<file path="src/rtl/edge_gen_if.sv">
// Command/status bundle for the programmable edge/pulse generator.
interface edge_gen_if #(
    parameter int unsigned CNT_W = 8,
    parameter int unsigned REP_W = 8
);
    logic             start_i;
    logic [CNT_W-1:0] high_len_i;
    logic [CNT_W-1:0] low_len_i;
    logic [REP_W-1:0] rep_i;
    logic             abort_i;
    logic             busy_o;
    logic             wave_o;
    logic             rise_o;
    logic             fall_o;
    logic             done_o;

    modport master (
        output start_i, high_len_i, low_len_i, rep_i, abort_i,
        input  busy_o, wave_o, rise_o, fall_o, done_o
    );

    modport slave (
        input  start_i, high_len_i, low_len_i, rep_i, abort_i,
        output busy_o, wave_o, rise_o, fall_o, done_o
    );
endinterface

</file>
<file path="src/rtl/edge_gen.sv">
// Programmable edge/pulse generator: R pulses of H high / L low cycles with
// registered rise/fall strobes and a done strobe on the final cycle.
module edge_gen #(
    parameter int unsigned CNT_W = 8,
    parameter int unsigned REP_W = 8
) (
    input logic      clk,
    input logic      reset,
    edge_gen_if.slave bus
);
    localparam logic [1:0] IDLE = 2'd0;
    localparam logic [1:0] HIGH = 2'd1;
    localparam logic [1:0] LOW  = 2'd2;

    logic [1:0]       state_q, state_d;
    logic [CNT_W-1:0] cnt_q, cnt_d;
    logic [CNT_W-1:0] hlen_q, hlen_d;
    logic [CNT_W-1:0] llen_q, llen_d;
    logic [REP_W-1:0] rep_q, rep_d;
    logic             busy_q, busy_d;
    logic             wave_q, wave_d;
    logic             rise_q, rise_d;
    logic             fall_q, fall_d;
    logic             done_q, done_d;

    // Lengths are stored as (len-1) with 0 clamped to 1, so counters never wrap.
    function automatic logic [CNT_W-1:0] len_m1(input logic [CNT_W-1:0] len);
        return (len == '0) ? '0 : len - CNT_W'(1);
    endfunction

    always_ff @(posedge clk) begin
        if (reset) begin
            state_q <= IDLE;
            cnt_q   <= '0;
            hlen_q  <= '0;
            llen_q  <= '0;
            rep_q   <= '0;
            busy_q  <= 1'b0;
            wave_q  <= 1'b0;
            rise_q  <= 1'b0;
            fall_q  <= 1'b0;
            done_q  <= 1'b0;
        end else begin
            state_q <= state_d;
            cnt_q   <= cnt_d;
            hlen_q  <= hlen_d;
            llen_q  <= llen_d;
            rep_q   <= rep_d;
            busy_q  <= busy_d;
            wave_q  <= wave_d;
            rise_q  <= rise_d;
            fall_q  <= fall_d;
            done_q  <= done_d;
        end
    end

    always_comb begin
        state_d = state_q;
        cnt_d   = cnt_q;
        hlen_d  = hlen_q;
        llen_d  = llen_q;
        rep_d   = rep_q;

        case (state_q)
            IDLE: begin
                if (bus.start_i && !bus.abort_i) begin
                    hlen_d  = len_m1(bus.high_len_i);
                    llen_d  = len_m1(bus.low_len_i);
                    rep_d   = (bus.rep_i == '0) ? '0 : bus.rep_i - REP_W'(1);
                    cnt_d   = len_m1(bus.high_len_i);
                    state_d = HIGH;
                end
            end
            HIGH: begin
                if (bus.abort_i) begin
                    state_d = IDLE;
                end else if (cnt_q == '0) begin
                    cnt_d   = llen_q;
                    state_d = LOW;
                end else begin
                    cnt_d = cnt_q - CNT_W'(1);
                end
            end
            LOW: begin
                if (bus.abort_i) begin
                    state_d = IDLE;
                end else if (cnt_q == '0) begin
                    if (rep_q == '0) begin
                        state_d = IDLE;
                    end else begin
                        rep_d   = rep_q - REP_W'(1);
                        cnt_d   = hlen_q;
                        state_d = HIGH;
                    end
                end else begin
                    cnt_d = cnt_q - CNT_W'(1);
                end
            end
            default: state_d = IDLE;
        endcase

        // Strobes derive from the level change, so a loopback detector matches exactly.
        busy_d = (state_d != IDLE);
        wave_d = (state_d == HIGH);
        rise_d = wave_d & ~wave_q;
        fall_d = ~wave_d & wave_q;
        done_d = (state_d == LOW) && (cnt_d == '0) && (rep_d == '0);
    end

    assign bus.busy_o = busy_q;
    assign bus.wave_o = wave_q;
    assign bus.rise_o = rise_q;
    assign bus.fall_o = fall_q;
    assign bus.done_o = done_q;
endmodule

</file>
<file path="src/flat_wrapper.sv">
// flat-port wrapper written by rule: the top's interface ports become plain ports
module edge_gen_flat 
#(
    parameter int unsigned CNT_W = 8,
    parameter int unsigned REP_W = 8
)
  (clk, reset, bus_start_i, bus_high_len_i, bus_low_len_i, bus_rep_i, bus_abort_i, bus_busy_o, bus_wave_o, bus_rise_o, bus_fall_o, bus_done_o);
  edge_gen_if #(.CNT_W(CNT_W), .REP_W(REP_W)) bus_i ();
  input logic clk;
  input logic reset;
  input wire logic [$bits(bus_i.start_i)-1:0] bus_start_i;
  input wire logic [$bits(bus_i.high_len_i)-1:0] bus_high_len_i;
  input wire logic [$bits(bus_i.low_len_i)-1:0] bus_low_len_i;
  input wire logic [$bits(bus_i.rep_i)-1:0] bus_rep_i;
  input wire logic [$bits(bus_i.abort_i)-1:0] bus_abort_i;
  output wire logic [$bits(bus_i.busy_o)-1:0] bus_busy_o;
  output wire logic [$bits(bus_i.wave_o)-1:0] bus_wave_o;
  output wire logic [$bits(bus_i.rise_o)-1:0] bus_rise_o;
  output wire logic [$bits(bus_i.fall_o)-1:0] bus_fall_o;
  output wire logic [$bits(bus_i.done_o)-1:0] bus_done_o;
  assign bus_i.start_i = bus_start_i;
  assign bus_i.high_len_i = bus_high_len_i;
  assign bus_i.low_len_i = bus_low_len_i;
  assign bus_i.rep_i = bus_rep_i;
  assign bus_i.abort_i = bus_abort_i;
  assign bus_busy_o = bus_i.busy_o;
  assign bus_wave_o = bus_i.wave_o;
  assign bus_rise_o = bus_i.rise_o;
  assign bus_fall_o = bus_i.fall_o;
  assign bus_done_o = bus_i.done_o;
  edge_gen #(.CNT_W(CNT_W), .REP_W(REP_W)) u_core (.clk(clk), .reset(reset), .bus(bus_i));
endmodule
</file>
<file path="config.mk">
export PLATFORM = asap7
export DESIGN_NAME = edge_gen_flat
export DESIGN_NICKNAME = d
export VERILOG_FILES = /design/src/rtl/edge_gen_if.sv /design/src/rtl/edge_gen.sv /design/src/flat_wrapper.sv
export SDC_FILE = /design/constraint.sdc
export NUM_CORES = 1
export LEC_CHECK = 0
export ABC_AREA = 1
export BUFFER_PORTS_ARGS = -buffer_cell BUFx2_ASAP7_75t_R
export CORE_UTILIZATION = 55
export CORNER = BC
export CTS_CLUSTER_SIZE = 20
export DETAILED_ROUTE_END_ITERATION = 8
export PLACE_DENSITY_LB_ADDON = 0.3
export SYNTH_ARGS = -nofsm -noshare
export SYNTH_HDL_FRONTEND = slang
export SYNTH_SLANG_ARGS = --single-unit
</file>
<file path="constraint.sdc">
# times in ps, capacitances in fF
create_clock -name clk -period 210 [get_ports clk]
set_input_delay 10.5 -clock clk [delete_from_list [all_inputs] [get_ports clk]]
set_output_delay 10.5 -clock clk [all_outputs]
set_load 2 [all_outputs]
</file>
==> results of run 1 <==
## worst max-delay path, stage by stage, from the launching register on
cell and delay (ps):
DFFHQNx1 43, NAND2x1 16, NOR2x1 19, NAND2x2 23, BUFx6f 19, AOI21x1 7
AO21x1 18, AOI21x1 16, NAND3x1 11, NOR3x1 15, NAND2x2 9, NOR2x2 7
## state kept, by name, indices dropped and copies added, names as in the netlist, 2 cells and up
name / flops
u_core.cnt_q: 8
u_core.hlen_q: 8
u_core.llen_q: 8
u_core.rep_q: 8
u_core.state_q: 2
## stage by stage
step / area [sq um] / instances / hold WS (ps) / setup TNS (ps) / total power [W]
after floorplan: 48.0 / 424 / 18.4 / -21.0 / 0.000555
after global placement: 57.2 / 582 / 35.9 / -9.33 / 0.000632
after detailed placement: 57.2 / 582 / 36.1 / -9.43 / 0.000635
after CTS: 59.0 / 599 / 0.947 / -3.26 / 0.000788
after global routing: 60.0 / 608 / 0.850 / -14.0 / 0.000827
final: 60.0 / 608 / 1.17 / -2.53 / 0.000804
## cell usage after synthesis
| master | count | area, sq um |
|---|---|---|
| NOR2x1 | 59 | 5.16 |
| NAND2x1 | 58 | 5.07 |
| INVx1 | 51 | 2.23 |
| DFFHQNx1 | 38 | 11.1 |
| AOI21x1 | 36 | 4.20 |
| OAI21x1 | 29 | 3.38 |
| AND2x2 | 27 | 2.36 |
| AO21x1 | 25 | 2.19 |
| OA21x2 | 25 | 2.55 |
| AND3x1 | 12 | 1.05 |
| NOR2x2 | 9 | 1.31 |
| NOR3x1 | 8 | 1.28 |
| NAND2x2 | 6 | 0.875 |
| BUFx2 | 5 | 0.365 |
| BUFx3 | 4 | 0.350 |
| NAND3x1 | 4 | 0.642 |
| OR2x2 | 3 | 0.262 |
| XOR2x2 | 3 | 0.481 |
| AOI22x1 | 2 | 0.292 |
| BUFx4f | 2 | 0.233 |
| INVx2 | 2 | 0.117 |
| OAI22x1 | 2 | 0.292 |
| AO21x2 | 1 | 0.102 |
| AO22x1 | 1 | 0.131 |
| AO32x1 | 1 | 0.117 |
| BUFx12f | 1 | 0.262 |
| BUFx16f | 1 | 0.321 |
| BUFx6f | 1 | 0.146 |
| INVx3 | 1 | 0.0729 |
| INVx4 | 1 | 0.0875 |
| INVx8 | 1 | 0.146 |
| NAND3x2 | 1 | 0.292 |
| OA211x2 | 1 | 0.117 |
| OR2x4 | 1 | 0.117 |
| OR5x1 | 1 | 0.117 |
| XNOR2x2 | 1 | 0.160 |
## cells by family (layout without fill, tap and decap cells)
logic type	Yosys count	after routing
XOR/XNOR	4	4
AO/OA/AOI/OAI	123	123
flip-flops	38	38
AND/OR/NAND/NOR	189	189
buffers and inverters	70	186
## final timing paths
path                                      start                       endpoint  slack, ps
hold reg to reg   u_core.hlen_q[5]$_SDFFE_PP0P_  u_core.hlen_q[5]$_SDFFE_PP0P_         46
setup / recovery     u_core.rep_q[7]$_SDFF_PP0_   u_core.bus.done_o$_SDFF_PP0_         -3
setup reg to reg     u_core.rep_q[7]$_SDFF_PP0_   u_core.bus.done_o$_SDFF_PP0_         -3
hold / removal                bus_high_len_i[7]  u_core.hlen_q[0]$_SDFFE_PP0P_          1
## routing by layer
layer | wire length [microns] | vias up | track usage [%]
M7 | 0 | - | 0
M6 | 0 | 0 | 0
M5 | 21 | 0 | 2.13
M4 | 112 | 21 | 2.79
M3 | 490 | 202 | 21.3
M2 | 378 | 2014 | 23.6
M1 | - | 1588 | -
## layout make-up
class	instances	area (sq um)	area share (%)
flip-flops and latches	38	11.1	18.5
repair buffers	122	10.5	17.5
well taps	68	1.98	3.31
inverters	56	2.68	4.47
multi-input cells	316	33.1	55.2
clock inverters	3	0.248	0.413
clock buffers	5	0.365	0.608
## repair_timing
item	CTS	global route
endpoints found under the hold margin	5	0
setup endpoints to repair	2	5
pin swaps	9	13
setup buffers	4	9
hold buffers	5	0
resized for setup	8	4
## power breakdown
part	switching, W	leakage (nW)	internal, W
registers	0.00000937	6.29	0.000290
logic	0.000193	35.7	0.000166
clock network	0.000104	0.397	0.0000421
==> summary.md, run 1 <==
| Metric | Value |
|---|---|
| Status | finished, violations left |
| Failing checks | negative setup slack |
| Crit start category | flop |
| Most frequent cells in the layout | BUFx3, NOR2x1, NAND2x1 |
| Synthesized Nets | 452 |
| Vias per Instance | 6.29 |
| Final min period | 213 ps |
| Io pins | 33 |
| Final Hold Vio Count | 0 |
| DRC viols | 0 |
| CP Max Fanout | 7 |
| CTS tree | built |
| Full die area | 129 sq um |
| XOR/XNOR Fraction of Synth Area | 1.34% |
| Commonest non-fill, non-tap cell in the layout | BUFx3 |
| Max Clk Rate | 4710 MHz |
| Arr. time, crit path | 246 ps |
| Nets | 567 |
| Vias | 3825 |
| Simple-gate share of the synthesized area | 38.7% |
| Power Density | 13400 mW/mm^2 |
| # fillers | 477 |
| Die Y | 11.3 microns |
| Syn Area/Cell | 0.113 sq um |
| First drt pass iteration count | 2 |
| Final setup fails | 1 |
| Share of layout cells above drive strength 1 | 41.3% |
| Clk Latency, worst-skew pair | 41 ps |
| Final wirelength | 1.00 mm |
| Core ar. | 85.3 sq um |
| Worst slack at placement | -8.10 ps |
| Worst slew margin | 83.1% |
| YS warnings | 1 |
| Clock skew | 3.51 ps |
| Seq cells post-synth | 38 |
| H-tree depth | 2 |
| Initial drt markers | 41 |
| Starting Density | 56.3% |
| Hold path cells | 4 |
| CP Class | flop to flop |
| Adder-Cell Fraction of Synth Area | 0% |
| Reg2reg path depth | 11 |
| Critical Path End Type | flop |
| RSZ-0062 raised after global routing | yes |
| Fin crit share | 101% |
| Clk buf depth | 2 |
| LEAKAGE | 42.4 nW |
| Worst path required time | 243 ps |
| Final core utilization | 70.3% |
| TritonCTS Buffers | 5 |
| Final antenna-violating net count | 0 |
| Clock Sinks | 38 |
| Clock slew at reported path FFs | 30 ps |
| Unique masters post-synth | 36 |
| Post-DP HPWL | 825 microns |
| Vias in the first global route | 3685 |
| Area growth, synth to finish | 25.0% |
| Inserted Diodes | 0 |
| First-pass GRT wire length | 1.68 mm |
| Routability cong. | 0.610 |
| Combinational family with the most area after synthesis | simple AND/OR/NAND/NOR gates |
| Sequential area share after synthesis | 23.1% |
| Die width | 11.3 microns |
| Max VDD drop | 4620 uV |
| Root Buffer Master | BUFx2 |
| Compound-Gate Fraction of Synth Area | 27.9% |
| Rows | 34 |
| Post-Synthesis Cells | 424 |
| Routed wire per std cell | 1.65 microns |
| Max-cap violations | 0 |
| Congestion Overflow GR | 0 |
| Port Buffers | 32 |
| Tot GR Track Use | 10.3% |
| Largest net degree at the start of global routing | 19 |
| Cell area after synthesis | 48.0 sq um |
| Pin slew with the least headroom to its limit | 54.1 ps |
| Max-slew violations | 0 |
| Post-layout worst setup margin | -2.53 ps |
| Worst Hold Class | input pin to flop |
No activity file was read; power rests on OpenSTA's default activity.
==> inputs of run 2 (changes only) <==
==> constraint.sdc (replaced) <==
# times in ps, capacitances in fF
create_clock -name clk -period 190 [get_ports clk]
set_input_delay 9.5 -clock clk [delete_from_list [all_inputs] [get_ports clk]]
set_output_delay 9.5 -clock clk [all_outputs]
set_load 2 [all_outputs]
==> run 2 against run 1 <==
Against the previous run: critical endpoint unchanged; highest routed layer unchanged; die area unchanged; clock power up 48%; the run still ends with negative setup slack unresolved; worst setup slack worse by 19 ps.
==> summary.md, run 2 (synthesis results as in run 1) <==
| Metric | Value |
|---|---|
| CP Class | flop to flop (unchanged) |
| Root Buffer Master | BUFx2 (unchanged) |
| Rows | 34 (unchanged) |
| Vias in the first global route | 3785 (was 3685) |
| Reg2reg path depth | 12 (was 11) |
| Share of layout cells above drive strength 1 | 44.1% (was 41.3%) |
| Final core utilization | 73.3% (was 70.3%) |
| R2R setup slack | -22 ps (was -3 ps) |
| Full die area | 129 sq um (unchanged) |
| Crit path to | u_core.bus.done_o$_SDFF_PP0_ (unchanged) |
| DRC viols | 0 (unchanged) |
| Reg2reg start | u_core.cnt_q[4]$_SDFF_PP0_ (was u_core.rep_q[7]$_SDFF_PP0_) |
| Die Y | 11.3 microns (unchanged) |
| Clock skew | 4.11 ps (was 3.51 ps) |
| Worst Hold Class | input pin to flop (unchanged) |
| Grt M2 use | 23.3% (was 23.6%) |
| Max VDD drop | 5170 uV (was 4620 uV) |
| Inserted Diodes | 0 (unchanged) |
| Clk Latency, worst-skew pair | 40 ps (was 41 ps) |
| Die width | 11.3 microns (unchanged) |
| Clk buf depth | 2 (unchanged) |
| Worst R2R End | u_core.bus.done_o$_SDFF_PP0_ (unchanged) |
| Fin crit share | 112% (was 101%) |
| Status | finished, violations left (unchanged) |
| Io pins | 33 (unchanged) |
| Port Buffers | 32 (unchanged) |
| Cells after DPL | 598 (was 582) |
| Max-slew violations | 0 (unchanged) |
| GRT M4 Usage | 2.18% (was 2.79%) |
| Largest net degree at the start of global routing | 19 (unchanged) |
| Vias per Instance | 6.25 (was 6.29) |
| Final Hold Vio Count | 0 (unchanged) |
| M3 Usage GRT | 22.2% (was 21.3%) |
| Routed wire per std cell | 1.67 microns (was 1.65 microns) |
| TritonCTS Buffers | 5 (unchanged) |
| Vias | 3926 (was 3825) |
| Power Density | 15500 mW/mm^2 (was 13400 mW/mm^2) |
| Initial drt markers | 52 (was 41) |
| Post-DP HPWL | 843 microns (was 825 microns) |
| Final setup fails | 11 (was 1) |
| Pin slew with the least headroom to its limit | 57.1 ps (was 54.1 ps) |
| Clock slew at reported path FFs | 29 ps (was 30 ps) |
| CP Max Fanout | 6 (was 7) |
| Final min period | 212 ps (was 213 ps) |
| First drt pass iteration count | 4 (was 2) |
| Crit start category | flop (unchanged) |
| Max Clk Rate | 4720 MHz (was 4710 MHz) |
| Area growth, synth to finish | 30.3% (was 25.0%) |
| CTS tree | built (unchanged) |
| Congestion Overflow GR | 0 (unchanged) |
| Post-layout worst setup margin | -21.9 ps (was -2.53 ps) |
| Worst path required time | 231 ps (was 243 ps) |
| Busiest layer in global routing | M2 (unchanged) |
| Failing checks | negative setup slack (unchanged) |
| Most frequent cells in the layout | BUFx3, NOR2x1, NAND2x1 (unchanged) |
| Clock Sinks | 38 (unchanged) |
| Critical Path End Type | flop (unchanged) |
| Worst slew margin | 82.2% (was 83.1%) |
| LEAKAGE | 45.0 nW (was 42.4 nW) |
| Worst slack at placement | -29.4 ps (was -8.10 ps) |
| Final antenna-violating net count | 0 (unchanged) |
| Routability cong. | 0.593 (was 0.610) |
| Commonest non-fill, non-tap cell in the layout | BUFx3 (unchanged) |
| H-tree depth | 2 (unchanged) |
| Final wirelength | 1.05 mm (was 1.00 mm) |
| # fillers | 446 (was 477) |
| Non-filler cells, final | 628 (was 608) |
| Arr. time, crit path | 253 ps (was 246 ps) |
| First-pass GRT wire length | 1.70 mm (was 1.68 mm) |
| Max-cap violations | 0 (unchanged) |
| Core ar. | 85.3 sq um (unchanged) |
| CP Launch Point | u_core.cnt_q[4]$_SDFF_PP0_ (was u_core.rep_q[7]$_SDFF_PP0_) |
| Tot GR Track Use | 10.3% (about the same) |
| Nets | 587 (was 567) |
| RSZ-0062 raised after global routing | yes (unchanged) |
| Starting Density | 56.3% (unchanged) |
-- run 2: cell count changes in the layout (fill, tap and decap cells not counted), sizes merged --
cell | previous run | this run
BUF | 127 | 148
NAND2 | 64 | 65
INV | 59 | 57
-- run 2: final cells by class --
class / instances / area (sq um) / share of cell area, %
Clock buffer: 7 / 0.831 / 1.33
Multi-Input combinational cell: 317 / 33.3 / 53.3
Timing Repair Buffer: 141 / 12.5 / 19.9
Sequential cell: 38 / 11.1 / 17.8
Inverter: 56 / 2.71 / 4.34
Clock inverter: 1 / 0.0729 / 0.117
Tap cell: 68 / 1.98 / 3.17
-- run 2: how the worst min path moves through the flow --
stage                            startpoint                            end  slack (ps)  cells after the start
after floorplan           bus_high_len_i[0]  u_core.hlen_q[0]$_SDFFE_PP0P_          17                      2
after global placement     bus_low_len_i[0]  u_core.llen_q[0]$_SDFFE_PP0P_          35                      4
after detailed placement   bus_low_len_i[0]  u_core.llen_q[0]$_SDFFE_PP0P_          35                      4
after CTS                  bus_low_len_i[0]  u_core.llen_q[0]$_SDFFE_PP0P_           2                      5
after global routing      bus_high_len_i[0]  u_core.hlen_q[0]$_SDFFE_PP0P_           2                      4
final                     bus_high_len_i[0]  u_core.hlen_q[0]$_SDFFE_PP0P_           2                      4
-- run 2: where the power goes --
| part | switching, W | total, W | leakage (nW) | internal [W] |
|---|---|---|---|---|
| logic | 0.000222 | 0.000419 | 38.0 | 0.000197 |
| registers | 0.0000103 | 0.000331 | 6.33 | 0.000321 |
| clock network | 0.000106 | 0.000216 | 0.723 | 0.000110 |
-- run 2: routing by layer --
metal  routed length, microns  vias to the layer above
M5                         20                        0
M7                          0                        -
M4                        100                       22
M3                        537                      201
M1                          -                     1629
M6                          0                        0
M2                        389                     2074
-- run 2: critical path, cell delays in order, from the launching register on --
cell,delay (ps)
DFFHQNx1,43
NAND2x1,14
NOR2x1,17
NAND3x2,25
BUFx3,22
BUFx3,14
AOI21x1,9
OAI21x1,9
NOR3x1,13
NAND2x1,16
NOR2x2,10
NAND2x2,11
NOR2x2,7
-- run 2: per-stage QoR --
step | total power [W] | hold slack [ps] | cell area [sq um] | TNS (ps)
floorplan | 0.000616 | 17.4 | 48.1 | -99.5
global placement | 0.000717 | 34.5 | 58.7 | -178
detailed placement | 0.000721 | 35.4 | 58.7 | -210
CTS | 0.000953 | 1.66 | 61.7 | -50.2
global route | 0.000989 | 2.05 | 62.5 | -147
finish | 0.000966 | 2.45 | 62.5 | -81.3
-- run 2: timing repair --
action,4_1_cts,5_1_grt
gates cloned,1,0
pin swaps,19,9
setup endpoints to repair,17,18
hold buffers,3,0
endpoints found under the hold margin,3,0
setup buffers,10,8
gates resized for setup,19,6
